[src/rtl/display_packet_sequencer.sv]
// Turns the 3-byte UART speed packet (tens, units, 0x00) into BCD digits and commits them atomically.
// Also handles malformed packets, inter-byte timeouts, resync after errors, and stale-display blanking.
module display_packet_sequencer #(
  parameter int unsigned GAP_MAX   = 4096,
  parameter int unsigned STALE_MAX = 1843200,
  parameter bit          LZ_BLANK  = 1'b1
) (
  input  logic       clk1M8,
  input  logic       rst,
  input  logic       rx_valid,
  input  logic [7:0] rx_data,
  input  logic       rx_perr,
  output logic [3:0] digit_l,
  output logic [3:0] digit_r,
  output logic       blank_l,
  output logic       blank_r,
  output logic       disp_load,
  output logic       pkt_err,
  output logic [7:0] err_count
);

  localparam int GW = (GAP_MAX > 1) ? $clog2(GAP_MAX) : 1;
  localparam int SW = $clog2(STALE_MAX + 1);

  typedef enum logic [1:0] {S_TENS, S_UNITS, S_TERM, S_RESYNC} state_t;

  state_t        state_q;
  logic [3:0]    tens_q, units_q;
  logic [3:0]    digit_l_q, digit_r_q;
  logic          blank_l_q, blank_r_q;
  logic          disp_load_q, pkt_err_q;
  logic [7:0]    err_count_q;
  logic [GW-1:0] gap_q;
  logic [SW-1:0] stale_q;

  logic is_digit, is_term, in_pkt, gap_to, commit_d, err_d;

  assign is_digit = !rx_perr && (rx_data >= 8'h30) && (rx_data <= 8'h39);
  assign is_term  = !rx_perr && (rx_data == 8'h00);
  assign in_pkt   = (state_q == S_UNITS) || (state_q == S_TERM);
  // A byte arriving on the expiry cycle takes priority over the timeout.
  assign gap_to   = in_pkt && !rx_valid && (gap_q == GW'(GAP_MAX - 1));

  always_comb begin
    commit_d = rx_valid && (state_q == S_TERM) && is_term;
    err_d    = gap_to;
    if (rx_valid) begin
      case (state_q)
        S_TENS:  err_d = !is_digit && !is_term;
        S_UNITS: err_d = !is_digit;
        S_TERM:  err_d = !is_term;
        default: err_d = 1'b0;
      endcase
    end
  end

  always_ff @(posedge clk1M8) begin
    if (rst) begin
      state_q     <= S_TENS;
      tens_q      <= '0;
      units_q     <= '0;
      digit_l_q   <= '0;
      digit_r_q   <= '0;
      blank_l_q   <= 1'b1;
      blank_r_q   <= 1'b1;
      disp_load_q <= 1'b0;
      pkt_err_q   <= 1'b0;
      err_count_q <= '0;
      gap_q       <= '0;
      stale_q     <= '0;
    end else begin
      disp_load_q <= commit_d;
      pkt_err_q   <= err_d;
      if (err_d && (err_count_q != 8'hFF)) err_count_q <= err_count_q + 8'd1;

      if (rx_valid || !in_pkt || gap_to) gap_q <= '0;
      else                               gap_q <= gap_q + GW'(1);

      if (rx_valid) begin
        case (state_q)
          S_TENS: begin
            if (is_digit) begin
              tens_q  <= rx_data[3:0];
              state_q <= S_UNITS;
            end else if (!is_term) begin
              state_q <= S_RESYNC;
            end
          end
          S_UNITS: begin
            if (is_digit) begin
              units_q <= rx_data[3:0];
              state_q <= S_TERM;
            end else if (is_term) begin
              state_q <= S_TENS;
            end else begin
              state_q <= S_RESYNC;
            end
          end
          S_TERM:  state_q <= is_term ? S_TENS : S_RESYNC;
          default: if (is_term) state_q <= S_TENS;
        endcase
      end else if (gap_to) begin
        state_q <= S_TENS;
        tens_q  <= '0;
        units_q <= '0;
      end

      // Display only ever changes from the holding registers on a full commit.
      if (commit_d) begin
        digit_l_q <= tens_q;
        digit_r_q <= units_q;
        blank_r_q <= 1'b0;
        blank_l_q <= LZ_BLANK && (tens_q == 4'd0);
        stale_q   <= '0;
      end else if (stale_q != SW'(STALE_MAX)) begin
        stale_q <= stale_q + SW'(1);
        if (stale_q == SW'(STALE_MAX - 1)) begin
          blank_l_q <= 1'b1;
          blank_r_q <= 1'b1;
        end
      end
    end
  end

  assign digit_l   = digit_l_q;
  assign digit_r   = digit_r_q;
  assign blank_l   = blank_l_q;
  assign blank_r   = blank_r_q;
  assign disp_load = disp_load_q;
  assign pkt_err   = pkt_err_q;
  assign err_count = err_count_q;

endmodule

[config.mk]
export PLATFORM = ihp-sg13g2
export DESIGN_NAME = display_packet_sequencer
export DESIGN_NICKNAME = d
export VERILOG_FILES = /design/src/rtl/display_packet_sequencer.sv
export SDC_FILE = /design/constraint.sdc
export NUM_CORES = 1
export LEC_CHECK = 0
export BUFFER_PORTS_ARGS = -buffer_cell sg13g2_buf_2
export CORE_MARGIN = 25
export CORE_UTILIZATION = 40
export DETAILED_ROUTE_END_ITERATION = 12
export HOLD_SLACK_MARGIN = 0.12
export SYNTH_ARGS = -nofsm -noshare
export SYNTH_HDL_FRONTEND = slang
export SYNTH_SLANG_ARGS = --single-unit
[constraint.sdc]
create_clock -name clk1M8 -period 3.2 [get_ports clk1M8]
set_input_delay 0.64 -clock clk1M8 [delete_from_list [all_inputs] [get_ports clk1M8]]
set_output_delay 0.64 -clock clk1M8 [all_outputs]
set_load 0.1 [all_outputs]
==> impl_metrics.ini, run 1 <==
[logic_synthesis]
synth_top_cell_area_share_pct = 53.11
syn_area_sq_um = 5812
yosysMostFrequentCell = dfrbpq_1
postSynthCellCount = 345
ys_seq_area_share_pct = 53.11
ys_top_cells_by_count = dfrbpq_1 (63), nor2_1 (45), nand2_1 (37)
yosys.area.top_type = dfrbpq_1
avgSynthCellArea_sq_um = 16.84
synth_cell_types = 30
ys.flop_type = dfrbpq_1
ys_warn_count = 1
ys_ff_latch = 63
synthTopCellsByArea = dfrbpq_1 (53%), nor2_1 (5.6%), xnor2_1 (5.2%)

[route]
vias_per_cell = 5.482
ant_nets = 0
drt_iter0_drc = 77
wl_per_cell_microns = 19.29
first_pass_iters = 4
drc = 0
vias = 2489
drt_wl_total_microns = 8759

[clock_tree]
cts_hold_buf = 0
cts_resized = 0
h-tree-depth = 4
numCtsBuffers = 17
clock-root-buffer = buf_4
cts_tree = done
clock_latency_ns = 0.33
postCtsSetupBuffers = 0
path_clk_slew_ns = 0.03
cts_num_sinks = 63
clockBufferDepth = 2

[sta]
slew_violations = 0
max_slew_margin_pct = 83.48
fin_tns_setup_ns = 0
rsz0062_at_grt = false
finClkSkew_ns = 0.003796
setup_viol = 0
drv_fanout = 1
hold_viol_final = 0
max_freq_ghz = 0.6122
fin_ws_ns = 1.567
fin_crit_sh_pct = 51.05
period_needed_ns = 1.633
tightest_slew_ns = 0.4142

[floorplanning]
fp.dieH_microns = 170.5
taps = 0
start_util_pct = 41.33
dieArea_sq_um = 29080
coreArea_sq_um = 14060
io_pins = 32
die_x_microns = 170.5
num_rows = 31

[critical_path]
path_max_fanout = 7
arrival_ns = 1.84
cp.required_ns = 3.41
path_cells = buf_2 > nor3_1 > nand3_1 > o21ai_1 > buf_1 > buf_1 > nor2_1
crit_slowest_cell = nor3_1
start_kind = primary input
worstRegToRegCells = 5
rrSetupSlack_ns = 1.68
crit_type = in2reg
r2r-start = stale_q[0]
reg2reg_to = blank_l
path_delay_family = simple AND/OR/NAND/NOR gates
slowest_delay_ns = 0.25
critPathMostFrequentCell = buf_1
worst-path-buf-inv = 3
cp-end-kind = flop

[pwr]
p_per_area_nw_per_um2 = 249.9
power.leakage_nw = 469.2
seq_power_share_pct = 62.6
p_sw_w = 0.0002592
ir_drop_v = 0.003342
power.internal_w = 0.001464
pwr-share-comb_pct = 3.3
pwr-share-clk_pct = 34.2
p_sw_share_pct = 15.04

[global_route]
grt_overflow = 0
grt_usage_pct = 4.443
antenna_found_initial = 0
grt_max_degree = 17
first_global_vias = 2615
grt_pass1_wl_microns = 14820

[place]
finalWeightedCongestion = 0.4851
dp_hpwl_microns = 6794
io_buffers = 31
post-place-ws_ns = 1.243
dp_cells = 436

[worst_hold_path]
hold_class = reg2reg
whs_path_depth = 2
min_to = digit_r[3]
hp-start = units_q[3]

[cells_and_area]
final_layout_size_suffix_gt1_share_pct = 11.23
fin_nets = 467
finalNonFillerCells = 454
n_antenna_cell = 0
syn_to_final_growth_pct = 18.70
postLayoutCoreUtil_pct = 49.06

[status]
status = finished, violations left
violations = fanout limit

[flow_run]
maxCapViolations = 0
[power groups by stage]
stage / Clock [W] / Sequential (W) / Combinational, W
after detailed placement: 0 / 0.00109 / 0.0000551
final: 0.000589 / 0.00108 / 0.0000562
after global routing: 0.000642 / 0.00108 / 0.0000630
after floorplan: 0 / 0.00110 / 0.0000327
after CTS: 0.000606 / 0.00108 / 0.0000553
after global placement: 0 / 0.00109 / 0.0000546
[worst register-to-register path: stages, from the launching register on]
cell and delay, ns:
dfrbpq_1 0.24, and4_1 0.25, nand4_1 0.40, nor4_1 0.32, nor3_1 0.08, o21ai_1 0.09
[placed cells by master (no fill, tap or decap), drive strengths merged, types with 8 or more instances in the layout]
cell    netlist  layout
a21oi        16      16
and2          8       8
buf          11      57
dfrbpq       63      63
inv          24      25
nand2        37      37
nand3        16      16
nand4        13      13
nor2         46      46
nor3         12      12
nor4         16      16
o21ai        13      13
tiehi         1      63
xnor2        21      21
xor2         11      11
[worst max path at each step]
stage	startpoint	endpoint	slack (ns)	depth (start not counted)
after floorplan	rx_perr	stale_q[14]	1.58	6
after global placement	rx_perr	stale_q[16]	1.30	7
after detailed placement	rx_perr	stale_q[20]	1.24	7
after CTS	rx_perr	stale_q[20]	1.59	7
after global routing	rx_perr	stale_q[15]	1.45	7
final	rx_perr	stale_q[20]	1.57	7
[flip-flops by register name, summed over array words and instances, names as in the netlist]
name and flops:
blank_l 1, blank_r 1, digit_l 4, digit_r 4, disp_load 1, err_count 8, gap_q 12, pkt_err 1
stale_q 21, state_q 2, tens_q 4, units_q 4
[final cells by class]
cell class,count,area (sq um)
multi-input cells,246,2480
tie cells,63,457.2
inverters,24,130.6
repair buffers,40,346.6
fillers,848,7163
clock buffers,17,391.9
clock inverters,1,5.443
flip-flops and latches,63,3086
[cell families (layout without fill, tap and decap cells)]
group / Yosys count / count (layout) / share of synthesized area [%]
AND/OR/NAND/NOR: 170 / 170 / 26.26
flip-flops: 63 / 63 / 53.11
AO/OA/AOI/OAI: 39 / 39 / 6.869
buffers and inverters: 35 / 82 / 4.090
XOR/XNOR: 32 / 32 / 7.993
multiplexers: 5 / 5 / 1.561
other: 1 / 63 / 0.1249
[layer usage]
| layer | track usage [%] | routed length (microns) |
|---|---|---|
| Metal5 | 0 | 0 |
| Metal4 | 0 | 71 |
| Metal3 | 7.412 | 3913 |
| Metal2 | 10.70 | 4774 |
[stage by stage]
| step | hold slack, ns | power, W | cell area [sq um] |
|---|---|---|---|
| floorplan | 0.2732 | 0.001129 | 6261 |
| global placement | 0.2835 | 0.001143 | 6501 |
| detailed placement | 0.2838 | 0.001144 | 6501 |
| CTS | 0.2859 | 0.001740 | 6898 |
| global route | 0.3155 | 0.001784 | 6898 |
| finish | 0.2873 | 0.001724 | 6898 |
No activity file was read; power rests on OpenSTA's default activity.
==> run 2, diff against run 1 <==
==> constraint.sdc (replaced) <==
create_clock -name clk1M8 -period 1.4 [get_ports clk1M8]
set_input_delay 0.28 -clock clk1M8 [delete_from_list [all_inputs] [get_ports clk1M8]]
set_output_delay 0.28 -clock clk1M8 [all_outputs]
set_load 0.1 [all_outputs]
==> run 2 against run 1 <==
Core utilization grew 2.3 points. Global-route usage is 0.23 points higher. Critical path depth down 2. Via count increased by 3.5%. First-iteration DRC count is 64% higher. The run still ends with fanout limit unresolved.
==> impl_metrics.ini, run 2 (same netlist as run 1, synthesis figures left out) <==
[clock_tree]
cts_tree = done
clock-root-buffer = buf_4
h-tree-depth = 4
numCtsBuffers = 17
path_clk_slew_ns = 0.03
cts_hold_buf = 0
cts_num_sinks = 63
clockBufferDepth = 2
clock_latency_ns = 0.34

[sta]
fin_tns_setup_ns = 0
slew_violations = 0
setup_viol = 0
period_needed_ns = 1.285
tightest_slew_ns = 0.2718
max_slew_margin_pct = 89.16
fin_crit_sh_pct = 91.82
rsz0062_at_grt = false
max_freq_ghz = 0.7779
drv_fanout = 1
finClkSkew_ns = 0.009490
hold_viol_final = 0

[route]
drc = 0
ant_nets = 0
drt_wl_total_microns = 9434
wl_per_cell_microns = 19.17
first_pass_iters = 4
vias = 2576
vias_per_cell = 5.236
drt_iter0_drc = 126

[critical_path]
cp-startpoint = gap_q[3]
cp-end-kind = flop
arrival_ns = 1.50
cp.required_ns = 1.62
path_max_fanout = 4
start_kind = flop
crit_type = reg2reg
r2r-start = gap_q[3]

[pwr]
p_per_area_nw_per_um2 = 569.6
power.leakage_nw = 453.2
ir_drop_v = 0.005421

[worst_hold_path]
hp-start = rx_data[3]
hold_class = in2reg

[status]
violations = fanout limit
status = finished, violations left

[floorplanning]
dieArea_sq_um = 29080
start_util_pct = 41.33
taps = 0
coreArea_sq_um = 14060
io_pins = 32
die_x_microns = 170.5
fp.dieH_microns = 170.5
num_rows = 31

[flow_run]
maxCapViolations = 0

[global_route]
grt_overflow = 0
grt_pass1_wl_microns = 15520
grt_usage_pct = 4.675
first_global_vias = 2657
grt_max_degree = 17
antenna_found_initial = 0

[cells_and_area]
syn_to_final_growth_pct = 24.16
layout_commonest_cell = tiehi
largest_register = stale_q
n_antenna_cell = 0
fillCellCount = 827
final_layout_size_suffix_gt1_share_pct = 12.80
fin_nets = 491
final_cell_mix = tiehi (63), dfrbpq_1 (59), nor2_1 (44)
postLayoutCoreUtil_pct = 51.32
largest_reg_flops = 21

[place]
io_buffers = 31
dp_hpwl_microns = 7276
finalWeightedCongestion = 0.4799
[run 2: changes by cell type in the layout (fill, tap and decap cells not counted), sizes merged]
| cell | previous run | this run |
|---|---|---|
| buf | 57 | 95 |
[run 2: critical path, cell delays in order (launching register included)]
cell      delay (ns)
dfrbpq_1        0.20
nand4_1         0.17
or4_1           0.27
nand3b_1        0.20
a21oi_1         0.15
mux2_1          0.18
[run 2: final timing paths]
check | end | slack, ns | cells past startpoint
max | err_count[2] | 0.11 | 5
min | tens_q[3] | 0.14 | 3
max reg2reg | err_count[2] | 0.11 | 5
min reg2reg | digit_r[2] | 0.30 | 2
[run 2: power by group]
group / switching, W / total [W] / internal, W
sequential: 0.0000147 / 0.00246 / 0.00245
clock: 0.000533 / 0.00151 / 0.000974
combinational: 0.0000970 / 0.000139 / 0.0000417
[run 2: layer usage]
metal   track usage, %  wire, microns  vias to the layer above
Metal3           7.424           4015                       21
Metal4               0            117                        0
Metal1               -              -                     1448
Metal2           11.75           5301                     1107
Metal5               0              0                        -
[run 2: stage by stage]
step / total power [W] / cells / setup slack (ns) / instance area (sq um) / hold WS, ns
final: 0.004110 / 492 / 0.1145 / 7216 / 0.1370
after detailed placement: 0.002624 / 459 / 0.01372 / 6688 / 0.2892
after global routing: 0.004255 / 492 / 0.01659 / 7216 / 0.1255
after CTS: 0.004149 / 491 / 0.06873 / 7187 / 0.1245
after global placement: 0.002621 / 459 / 0.03022 / 6688 / 0.2822
after floorplan: 0.002582 / 407 / 0.1200 / 6269 / 0.2732
[run 2: what timing repair did]
item | CTS | global route
setup endpoints to repair | 0 | 12
setup buffers | 0 | 1
resized for setup | 0 | 4
[run 2: cell type report]
type                            instances  area (sq um)  area share (%)
Timing Repair Buffer                   64         535.2           7.418
Inverter                               24         130.6           1.810
Tie cell                               63         457.2           6.336
Clock buffer                           31         493.5           6.839
Sequential cell                        63          3094           42.87
Clock inverter                          1         5.443         0.07543
Multi-Input combinational cell        246          2500           34.65
